### src/rtl/geig_stack_uart_tx.sv
// Sends each new, stable, non-zero 48-bit Geiger stack as an 8-byte 8N1 UART frame:
// sync, id, ts[23:16], ts[15:8], ts[7:0], counts[15:8], counts[7:0], XOR checksum.
module geig_stack_uart_tx #(
  parameter int unsigned CLKS_PER_BIT = 10,
  parameter logic [7:0]  SYNC_BYTE    = 8'h24
) (
  input  logic        CLK_100KHZ,
  input  logic        RESET,
  input  logic [47:0] G_DATA_STACK,
  output logic        TX,
  output logic        BUSY,
  output logic        FRAME_DONE,
  output logic        OVERRUN
);

  localparam int unsigned CNT_W = (CLKS_PER_BIT > 1) ? $clog2(CLKS_PER_BIT) : 1;
  localparam logic [CNT_W-1:0] CNT_LAST = CNT_W'(CLKS_PER_BIT - 1);

  typedef enum logic [1:0] {IDLE, START, DATA, STOP} state_t;

  state_t            state_q, state_d;
  logic [47:0]       s1, s2, last_accepted, pend_buf, frame_buf;
  logic              pend;
  logic [CNT_W-1:0]  bit_cnt_q, bit_cnt_d;
  logic [2:0]        byte_idx_q, byte_idx_d;
  logic [2:0]        bit_idx_q, bit_idx_d;
  logic              accept, load, bit_end;
  logic              tx_d, busy_d, done_d;
  logic [7:0]        checksum, cur_byte;

  // Two-stage capture doubles as synchroniser and one-edge glitch filter
  assign accept = (s2 == s1) && (s1 != last_accepted) && (s1 != 48'h0);

  assign checksum = frame_buf[7:0] ^ frame_buf[31:24] ^ frame_buf[23:16] ^
                    frame_buf[15:8] ^ frame_buf[47:40] ^ frame_buf[39:32];

  // Byte currently on the line, selected by position in the frame
  always_comb begin
    cur_byte = SYNC_BYTE;
    case (byte_idx_q)
      3'd0:    cur_byte = SYNC_BYTE;
      3'd1:    cur_byte = frame_buf[7:0];
      3'd2:    cur_byte = frame_buf[31:24];
      3'd3:    cur_byte = frame_buf[23:16];
      3'd4:    cur_byte = frame_buf[15:8];
      3'd5:    cur_byte = frame_buf[47:40];
      3'd6:    cur_byte = frame_buf[39:32];
      default: cur_byte = checksum;
    endcase
  end

  // Capture, accept and pending-slot bookkeeping
  always_ff @(posedge CLK_100KHZ or negedge RESET) begin
    if (!RESET) begin
      s1            <= '0;
      s2            <= '0;
      last_accepted <= '0;
      pend_buf      <= '0;
      pend          <= 1'b0;
      frame_buf     <= '0;
      OVERRUN       <= 1'b0;
    end else begin
      s1      <= G_DATA_STACK;
      s2      <= s1;
      OVERRUN <= accept && pend && !load;
      if (accept) begin
        last_accepted <= s1;
        pend_buf      <= s1;
      end
      if (accept)    pend <= 1'b1;
      else if (load) pend <= 1'b0;
      if (load) frame_buf <= pend_buf;
    end
  end

  // FSM state and registered line outputs
  always_ff @(posedge CLK_100KHZ or negedge RESET) begin
    if (!RESET) begin
      state_q    <= IDLE;
      bit_cnt_q  <= '0;
      byte_idx_q <= '0;
      bit_idx_q  <= '0;
      TX         <= 1'b1;
      BUSY       <= 1'b0;
      FRAME_DONE <= 1'b0;
    end else begin
      state_q    <= state_d;
      bit_cnt_q  <= bit_cnt_d;
      byte_idx_q <= byte_idx_d;
      bit_idx_q  <= bit_idx_d;
      TX         <= tx_d;
      BUSY       <= busy_d;
      FRAME_DONE <= done_d;
    end
  end

  // Next state; TX is derived from the next state so the line tracks the FSM with no lag
  always_comb begin
    state_d    = state_q;
    bit_cnt_d  = bit_cnt_q;
    byte_idx_d = byte_idx_q;
    bit_idx_d  = bit_idx_q;
    load       = 1'b0;
    done_d     = 1'b0;
    tx_d       = 1'b1;
    bit_end    = (bit_cnt_q == CNT_LAST);

    case (state_q)
      IDLE: begin
        if (pend) begin
          load       = 1'b1;
          byte_idx_d = 3'd0;
          bit_cnt_d  = '0;
          state_d    = START;
        end
      end
      START: begin
        if (bit_end) begin
          bit_cnt_d = '0;
          bit_idx_d = 3'd0;
          state_d   = DATA;
        end else begin
          bit_cnt_d = CNT_W'(bit_cnt_q + 1'b1);
        end
      end
      DATA: begin
        if (bit_end) begin
          bit_cnt_d = '0;
          if (bit_idx_q == 3'd7) state_d = STOP;
          else                   bit_idx_d = 3'(bit_idx_q + 3'd1);
        end else begin
          bit_cnt_d = CNT_W'(bit_cnt_q + 1'b1);
        end
      end
      STOP: begin
        if (bit_end) begin
          bit_cnt_d = '0;
          if (byte_idx_q != 3'd7) begin
            byte_idx_d = 3'(byte_idx_q + 3'd1);
            state_d    = START;
          end else begin
            state_d = IDLE;
            done_d  = 1'b1;
          end
        end else begin
          bit_cnt_d = CNT_W'(bit_cnt_q + 1'b1);
        end
      end
      default: state_d = IDLE;
    endcase

    case (state_d)
      START:   tx_d = 1'b0;
      DATA:    tx_d = cur_byte[bit_idx_d];
      default: tx_d = 1'b1;
    endcase
    busy_d = (state_d != IDLE);
  end

endmodule
### config.mk
export PLATFORM = asap7
export DESIGN_NAME = geig_stack_uart_tx
export DESIGN_NICKNAME = d
export VERILOG_FILES = /design/src/rtl/geig_stack_uart_tx.sv
export SDC_FILE = /design/constraint.sdc
export NUM_CORES = 1
export LEC_CHECK = 0
export BUFFER_PORTS_ARGS = -buffer_cell BUFx4_ASAP7_75t_R
export CAP_MARGIN = 20
export CORE_ASPECT_RATIO = 1.25
export CORE_MARGIN = 2.5
export CORE_UTILIZATION = 45
export CORNER = TC
export CTS_CLUSTER_DIAMETER = 10
export DETAILED_ROUTE_END_ITERATION = 10
export PLACE_DENSITY = 0.71
export SLEW_MARGIN = 25
export SYNTH_ARGS = -nofsm -noshare
export SYNTH_HDL_FRONTEND = slang
export SYNTH_SLANG_ARGS = --single-unit
### constraint.sdc
# times in ps, capacitances in fF
create_clock -name CLK_100KHZ -period 460 [get_ports CLK_100KHZ]
set_input_delay 92 -clock CLK_100KHZ [delete_from_list [all_inputs] [get_ports CLK_100KHZ]]
set_output_delay 92 -clock CLK_100KHZ [all_outputs]
set_load 1 [all_outputs]
==> metrics.cfg, run 1 <==
[timing]
maxSlewViolCount = 0
fin_crit_ps = 441
rsz0062_at_grt = false
worst_pin_slew_ps = 209
hold_violations = 0
fin_skew_ps = 7.08
fin_crit_sh_pct = 95.8
timing.fmax_mhz = 2270
fin_setup_tns_ps = 0
setup_viol = 0
max_slew_margin_pct = 34.6

[yosys]
synthTopCellsByCount = DFFASRHQNx1, INVx1, XNOR2x2
async_flop_share_pct = 100
synth_top_cell_by_area = DFFASRHQNx1
yosysMostFrequentCell = DFFASRHQNx1
syn_inst = 854
synth_area_per_cell_um2 = 0.171
syn_area_um2 = 146
yosys_most_used_dff = DFFASRHQNx1
synth_top_area_share_pct = 54.4
yosys_warnings = 1
synthTopCellsByArea = DFFASRHQNx1, XNOR2x2, NAND2x1
synth.distinct_cells = 31
seq_area_frac_synth_pct = 54.4
ys_ff_latch = 209

[drt]
m4WireLength_um = 288
drtPass1Iterations = 4
wl_m3_mm = 1.74
drc = 0
wl_per_cell_um = 2.37
finalWirelength_mm = 3.15
drtIter0Drc = 283
drtAntennaViolNets = 0
viasPerCell = 6.92
vias = 9165
wl_m2_mm = 1.02

[floorplanning]
start_util_pct = 46.1
core_um2 = 316
rows = 73
die_w_um = 21.1
die_area_um2 = 530
chipHeight_um = 25.1
ios = 54

[setup_path]
worstPathArrival_ps = 516
crit_path_start_kind = flip-flop
worstRegToRegCells = 9
crit_path_end_kind = flip-flop
crit_chain = XOR2x2, OR4x1, OR4x1, OR4x1, OR4x1, AO21x2, BUFx6f, NAND2x1, OA21x2
r2r_slack_ps = 19
cpMostUsedCell = OR4x1
crit_type = flip-flop to flip-flop
cp.required_ps = 536
worst-path-max-fanout = 46
cp_slowest_cell = DFFASRHQNx1
cpPeakStageDelay_ps = 76

[finish]
area_growth_pct = 17.9
fill_cells = 1515
n_antenna_cell = 0
nets = 1217
drive_gt1_share_pct = 33.0
final_cell_area_um2 = 172

[cts]
clkSlewWorstSetupHoldPaths_ps = 16
cts_buffers = 24
root_buffer = BUFx4
cts_repair_resize_count = 0
cts_max_level = 1
clock_tree.buffer_depth = 3
cts_tree = done
clk_latency_ps = 98
clkSinkCount = 209

[global_routing]
grt_pass1_wl_mm = 4.75
grt_usage_pct = 6.94
grt_max_degree = 82
gr-total-overflow = 0
grt_pass1_vias = 8218

[power]
p_leak_uw = 0.125
swShare_pct = 27.1
clkPwrFrac_pct = 49.0
p_per_area_mw_per_mm2 = 5190
ir_worst_vdd_v = 0.00238
p_sw_uw = 242
pwr-share-seq_pct = 42.3
combPwrFrac_pct = 8.7
p_int_uw = 649

[run_status]
outcome = finished, final reports clean

[min_path]
hold_path.class = input pin to asynchronous set/reset pin

[placed_design]
port_buffers = 53
dp_hpwl_mm = 2.36
finalWeightedCongestion = 0.598
placed_cell_area_um2 = 162

[flow_run]
maxCapViolCount = 0

## through the flow
step	worst slack (ps)	hold slack (ps)	utilization [%]	power (µW)	instances
CTS	35.0	0.00237	54.0	890	1310
finish	19.5	3.49	54.4	892	1325
detailed placement	44.4	63.5	51.3	455	1239
global route	20.0	1.47	54.4	916	1325
global placement	45.4	63.4	51.3	454	1239
floorplan	81.1	60.6	-	423	1062
## cells in the final DEF, fill, tap and decap left out, drive strengths merged
cell type  instances
AND2              42
AND3              15
AND4              26
AND5               7
AO21              16
AO22              14
AO221             10
AO32               5
AOI21             41
AOI211             1
BUF              150
DFFASRHQN        209
INV               99
NAND2             78
NOR2               8
OA21              65
OA211             10
OAI21              4
OAI22             12
OR2                4
OR3               16
OR4               26
OR5                5
TIEHI            209
XNOR2             84
XOR2              23
## critical path: cells and delay by family, from the launching register on
kind,cells,cell delay (ps)
AOI/OAI and AO/OA,2,59
xor gates and xnor gates,1,37
DFF,1,76
and+or+nand+nor,5,193
buffers and inverters,1,35
## flip-flops by register name, indices dropped and copies added, names as in the netlist
register and count:
BUSY 1, FRAME_DONE 1, OVERRUN 1, TX 1, bit_cnt_q 4, bit_idx_q 3
byte_idx_q 3, frame_buf 48, pend 1, pend_buf 48, s1 48, s2 48
state_q 2
## power groups by stage
stage / clock network (µW) / logic, µW / registers, µW
floorplan: 0 / 40.8 / 382
global placement: 0 / 69.3 / 385
detailed placement: 0 / 69.6 / 385
CTS: 439 / 74.3 / 377
global route: 457 / 81.5 / 377
finish: 437 / 77.5 / 377
## kinds of logic after synthesis
| logic type | Yosys count | share of synthesized area, % |
|---|---|---|
| buffers and inverters | 132 | 5.57 |
| AO/OA/AOI/OAI | 178 | 13.9 |
| flip-flops | 209 | 54.4 |
| XOR/XNOR | 107 | 11.8 |
| AND/OR/NAND/NOR | 227 | 14.4 |
| other | 1 | 0.0300 |
## path summary, 6_finish.rpt
kind,from,end
worst max-delay path,s1[41],pend_buf[38]
worst min-delay path,RESET,frame_buf[39]
worst max register to register,s1[41],pend_buf[38]
worst min register to register,frame_buf[45],frame_buf[45]
max in group asynchronous,RESET,s2[43]
min in group CLK_100KHZ,G_DATA_STACK[3],s1[3]
## area by class of cell
class                      count  area, µm²  share of cell area, %
multi-input combinational    512       58.4                   34.0
clock buffer                  36       5.99                   3.49
tie                          209       9.14                   5.32
tap                          146       4.26                   2.48
inverter                      97       4.36                   2.54
timing repair buffer         114       10.4                   6.02
sequential                   209       79.2                   46.1
clock inverter                 2      0.146                 0.0848
## what timing repair did
| item | CTS | global route |
|---|---|---|
| hold endpoints to repair | 33 | 15 |
| hold buffers | 33 | 15 |
| setup buffers | 0 | 0 |
## metal layers
metal | vias to the layer above | global-route usage (%) | part of all wire (%)
M2 | 5293 | 14.0 | 32
M5 | 2 | 1.78 | 3.2
M7 | - | 0 | 0.032
M4 | 75 | 1.94 | 9.2
M3 | 521 | 15.7 | 55
M6 | 2 | 0 | 0
M1 | 3272 | - | -
No activity file was read; power rests on OpenSTA's default activity.
==> run 2, diff against run 1 <==
--- a/config.mk
+++ b/config.mk
@@ -8,7 +8,7 @@
 export BUFFER_PORTS_ARGS = -buffer_cell BUFx4_ASAP7_75t_R
 export CAP_MARGIN = 20
 export CORE_ASPECT_RATIO = 1.25
-export CORE_MARGIN = 2.5
+export CORE_MARGIN = 0.75
 export CORE_UTILIZATION = 45
 export CORNER = TC
 export CTS_CLUSTER_DIAMETER = 10
==> metrics.cfg, run 2 (same netlist as run 1, synthesis figures left out) <==
[drt]
drc = 0  ; unchanged
drtAntennaViolNets = 0  ; unchanged
wl_per_cell_um = 2.22  ; -6.4%
finalWirelength_mm = 2.96  ; -6.1%
vias = 9108  ; -0.62%
drtIter0Drc = 210  ; -26%
drtPass1Iterations = 4  ; unchanged
viasPerCell = 6.85  ; -0.92%

[setup_path]
worstPathArrival_ps = 532  ; +16 ps
crit_path_end_kind = flip-flop
crit_path_start_kind = flip-flop
cp.required_ps = 538  ; +3 ps
r2r_slack_ps = 6  ; -14 ps
worst-path-max-fanout = 50  ; +8.7%
crit_type = flip-flop to flip-flop

[finish]
n_antenna_cell = 0  ; unchanged
nets = 1217  ; unchanged
fill_cells = 1606  ; +6.0%
drive_gt1_share_pct = 33.1  ; +0.11 points
final_cell_mix = DFFASRHQNx1, TIEHIx1, INVx1
area_growth_pct = 17.8

[power]
ir_worst_vdd_v = 0.00208  ; -12%
p_per_area_mw_per_mm2 = 5070  ; -2.2%
power_uw = 871  ; -2.3%
p_leak_uw = 0.124  ; -0.48%

[cts]
root_buffer = BUFx4
clk_latency_ps = 97  ; about the same
post_cts.repair.setup_buffers = 0  ; unchanged
cts_tree = done
postCtsHoldBufs = 26  ; -21%
clkSinkCount = 209  ; unchanged
cts_max_level = 1  ; unchanged
cts_buffers = 24  ; unchanged
clkSlewWorstSetupHoldPaths_ps = 17  ; about the same
clock_tree.buffer_depth = 3  ; unchanged
cts_repair_resize_count = 0  ; unchanged

[timing]
timing.fmax_mhz = 2200  ; -3.0%
fin_crit_sh_pct = 98.8  ; +3.0 points
rsz0062_at_grt = false
fin_skew_ps = 7.20  ; +0.119 ps
fin_setup_tns_ps = 0  ; unchanged
maxSlewViolCount = 0  ; unchanged
max_slew_margin_pct = 51.3  ; +17 points
setup_viol = 0  ; unchanged
worst_pin_slew_ps = 156  ; -53.5 ps
hold_violations = 0  ; unchanged
fin_crit_ps = 454  ; +13.8 ps

[floorplanning]
die_area_um2 = 381  ; -28%
ios = 54  ; unchanged
die_w_um = 17.6  ; -17%
chipHeight_um = 21.6  ; -14%
rows = 74  ; +1.4%
start_util_pct = 45.3  ; -0.78 points
core_um2 = 322  ; +1.7%

[global_routing]
gr-total-overflow = 0  ; unchanged
grt_pass1_vias = 8240  ; +0.27%
grt_usage_pct = 9.56  ; +2.6 points
grt_pass1_wl_mm = 4.53  ; -4.6%
grt_max_degree = 75  ; -8.5%

[min_path]
hold_path.class = input pin to asynchronous set/reset pin

[placed_design]
dp_hpwl_mm = 2.21  ; -6.3%
finalWeightedCongestion = 0.578  ; -3.4%
port_buffers = 53  ; unchanged

[run_status]
outcome = finished, final reports clean

[flow_run]
maxCapViolCount = 0  ; unchanged

-- run 2: per-stage QoR --
| stage | hold WS [ps] | util, % | instances | setup slack, ps | area, µm² |
|---|---|---|---|---|---|
| floorplan | 60.6 | - | 1062 | 81.1 | 155 |
| global placement | 63.3 | 50.5 | 1241 | 39.9 | 162 |
| detailed placement | 63.9 | 50.5 | 1241 | 38.5 | 162 |
| CTS | 0.0750 | 52.9 | 1307 | 33.6 | 170 |
| global route | 1.52 | 53.4 | 1329 | 12.3 | 172 |
| finish | 5.78 | 53.4 | 1329 | 5.68 | 172 |
-- run 2: final cells by class --
type                    instances  area [µm²]  share of cell area (%)
tie cells                     209        9.14                    5.32
flip-flops and latches        209        79.2                    46.1
clock buffers                  40        5.89                    3.43
repair buffers                114        10.4                    6.03
inverters                      97        4.36                    2.54
multi-input cells             512        58.4                    34.0
well taps                     148        4.32                    2.51
-- run 2: final timing paths --
kind,to,start,cells after the start
min in group CLK_100KHZ,s1[16],G_DATA_STACK[16],2
hold reg to reg,frame_buf[46],frame_buf[46],1
setup / recovery,pend_buf[28],s1[41],9
hold / removal,frame_buf[2],RESET,1
setup reg to reg,pend_buf[28],s1[41],9
max in group asynchronous,pend_buf[43],RESET,2
-- run 2: routing by layer --
layer	vias up	GRT usage, %	share of wire [%]	wire length, µm
M5	0	2.28	2.9	86
M4	77	1.65	7.3	217
M1	3274	-	-	-
M6	0	0	0	0
M2	5234	20.7	34	1010
M3	523	21.7	56	1640
M7	-	0	0	0
-- run 2: worst max-delay path: stages, from the launching register on --
cell	delay [ps]
DFFASRHQNx1	78
XOR2x2	38
OR4x1	43
OR4x1	39
OR4x1	36
OR4x1	45
AO21x2	33
BUFx6f	29
NAND2x1	31
OA21x2	26
-- run 2: report_power, final --
group | switching (µW) | internal, µW | leakage [µW] | total (µW)
clock | 181 | 236 | 0.00773 | 417
combinational | 41.3 | 35.4 | 0.0830 | 76.8
sequential | 13.6 | 363 | 0.0332 | 377
==> run 3, diff against run 2 <==
--- a/config.mk
+++ b/config.mk
@@ -7,7 +7,6 @@
 export LEC_CHECK = 0
 export BUFFER_PORTS_ARGS = -buffer_cell BUFx4_ASAP7_75t_R
 export CAP_MARGIN = 20
-export CORE_ASPECT_RATIO = 1.25
 export CORE_MARGIN = 0.75
 export CORE_UTILIZATION = 45
 export CORNER = TC
==> metrics.cfg, run 3 (same netlist as run 1, synthesis figures left out) <==
[run_status]
outcome = finished, final reports clean

[setup_path]
worstRegToRegCells = 9  ; unchanged
crit_chain = XOR2x2, OR4x1, OR4x1, OR4x1, OR4x1, AO21x2, BUFx3, NAND2x1, OA21x2
cpPeakStageDelay_ps = 74  ; -5 ps
crit_path_end_kind = flip-flop
cpMostUsedCell = OR4x1
cp.required_ps = 536  ; -2 ps
r2r_slack_ps = 28  ; +22 ps
crit_buf_inv = 1  ; unchanged
path_delay_family = simple AND/OR/NAND/NOR gates
worstPathArrival_ps = 509  ; -24 ps
cp_slowest_cell = DFFASRHQNx1
worst-path-max-fanout = 16  ; -68%
crit_path_start_kind = flip-flop
crit_type = flip-flop to flip-flop
rr_startpoint = s1[41]
reg2reg_to = pend_buf[20]

[cts]
postCtsHoldBufs = 33  ; +27%
cts_buffers = 26  ; +8.3%
clkSinkCount = 209  ; unchanged
clock_tree.buffer_depth = 3  ; unchanged
cts_repair_resize_count = 0  ; unchanged
clkSlewWorstSetupHoldPaths_ps = 16  ; about the same
root_buffer = BUFx4
post_cts.repair.setup_buffers = 0  ; unchanged
cts_max_level = 1  ; unchanged
cts_tree = done
clk_latency_ps = 98  ; about the same

[floorplanning]
chipHeight_um = 19.5  ; -9.8%
die_w_um = 19.5  ; +11%
ios = 54  ; unchanged
rows = 66  ; -11%
die_area_um2 = 380  ; about the same
start_util_pct = 45.5  ; +0.15 points
core_um2 = 320  ; -0.34%

[timing]
hold_ws_ps = 13.0  ; +7.26 ps
fin_skew_ps = 7.48  ; +0.287 ps
setup_viol = 0  ; unchanged
fin_crit_ps = 432  ; -21.8 ps
hold_violations = 0  ; unchanged
fin_crit_sh_pct = 94.0  ; -4.7 points
max_slew_margin_pct = 27.6  ; -24 points
fin_setup_tns_ps = 0  ; unchanged
worst_pin_slew_ps = 232  ; +76.0 ps
maxSlewViolCount = 0  ; unchanged
rsz0062_at_grt = false
timing.fmax_mhz = 2310  ; +5.0%

[flow_run]
maxCapViolCount = 0  ; unchanged

[finish]
n_antenna_cell = 0  ; unchanged
final_cell_area_um2 = 174  ; +1.1%
nets = 1226  ; +0.74%
final_util_pct = 54.2  ; +0.78 points
final_cell_mix = DFFASRHQNx1, TIEHIx1, INVx1
fill_cells = 1527  ; -4.9%
area_growth_pct = 19.1
drive_gt1_share_pct = 33.9  ; +0.78 points

[global_routing]
grt_pass1_wl_mm = 4.54  ; +0.22%
gr-total-overflow = 0  ; unchanged
grt_usage_pct = 9.36  ; -0.20 points
grt_max_degree = 85  ; +13%
grt_pass1_vias = 8307  ; +0.81%

[drt]
drtPass1Iterations = 4  ; unchanged
viasPerCell = 7.03  ; +2.5%
vias = 9323  ; +2.4%
wl_per_cell_um = 2.23  ; +0.46%
drc = 0  ; unchanged
drtIter0Drc = 242  ; +15%
drtAntennaViolNets = 0  ; unchanged
finalWirelength_mm = 2.96  ; +0.30%

[power]
p_leak_uw = 0.127  ; +2.8%
ir_worst_vdd_v = 0.00190  ; -9.0%
p_per_area_mw_per_mm2 = 5450  ; +7.4%

[placed_design]
port_buffers = 53  ; unchanged
dp_hpwl_mm = 2.20  ; -0.39%
finalWeightedCongestion = 0.596  ; +3.0%
placed_cell_area_um2 = 162  ; +0.13%

[min_path]
hold_path.class = input pin to asynchronous set/reset pin

## run 3: changes by cell type in the layout (fill, tap and decap cells not counted)
cell / change
INVx3: +1
INVx4: +1
BUFx2: -5
BUFx3: +7
INVx6: +1
BUFx8: +5
CKINVDCx5p33: +1
BUFx10: +4
BUFx6f: -1
## run 3: routing by layer
layer | wire [µm] | GRT usage [%] | vias to the layer above
M6 | 0 | 0 | 0
M7 | 0 | 0 | -
M2 | 1050 | 21.8 | 5312
M1 | - | - | 3297
M4 | 288 | 1.52 | 75
M5 | 82 | 1.75 | 0
M3 | 1540 | 20.4 | 639
## run 3: worst max-delay path by stage
| stage | from | end | cells after the start |
|---|---|---|---|
| 2_1_floorplan | s1[41] | pend_buf[26] | 10 |
| 3_3_place_gp | s1[41] | pend_buf[17] | 9 |
| 3_5_place_dp | s1[41] | pend_buf[20] | 9 |
| 4_1_cts | s1[41] | pend_buf[20] | 9 |
| 5_1_grt | s1[41] | pend_buf[14] | 9 |
| 6_report | s1[41] | pend_buf[20] | 9 |
## run 3: report_power, final
| group | switching [µW] | internal [µW] |
|---|---|---|
| combinational | 41.7 | 36.1 |
| sequential | 13.1 | 363 |
| clock | 198 | 294 |
| total | 253 | 693 |
## run 3: area by class of cell
class / instances / area, µm² / area share, %
flip-flops and latches: 209 / 79.2 / 45.6
multi-input cells: 512 / 58.4 / 33.6
repair buffers: 121 / 11.0 / 6.35
tie cells: 209 / 9.14 / 5.27
clock buffers: 43 / 7.01 / 4.04
inverters: 97 / 4.36 / 2.51
well taps: 132 / 3.85 / 2.22
clock inverters: 4 / 0.598 / 0.344
## run 3: stage by stage
stage | worst slack (ps) | power, µW | cells
4_1_cts | 31.0 | 947 | 1312
6_report | 27.5 | 946 | 1327
5_1_grt | 22.5 | 974 | 1327
2_1_floorplan | 81.1 | 423 | 1062
3_5_place_dp | 41.2 | 455 | 1232
3_3_place_gp | 43.4 | 454 | 1232
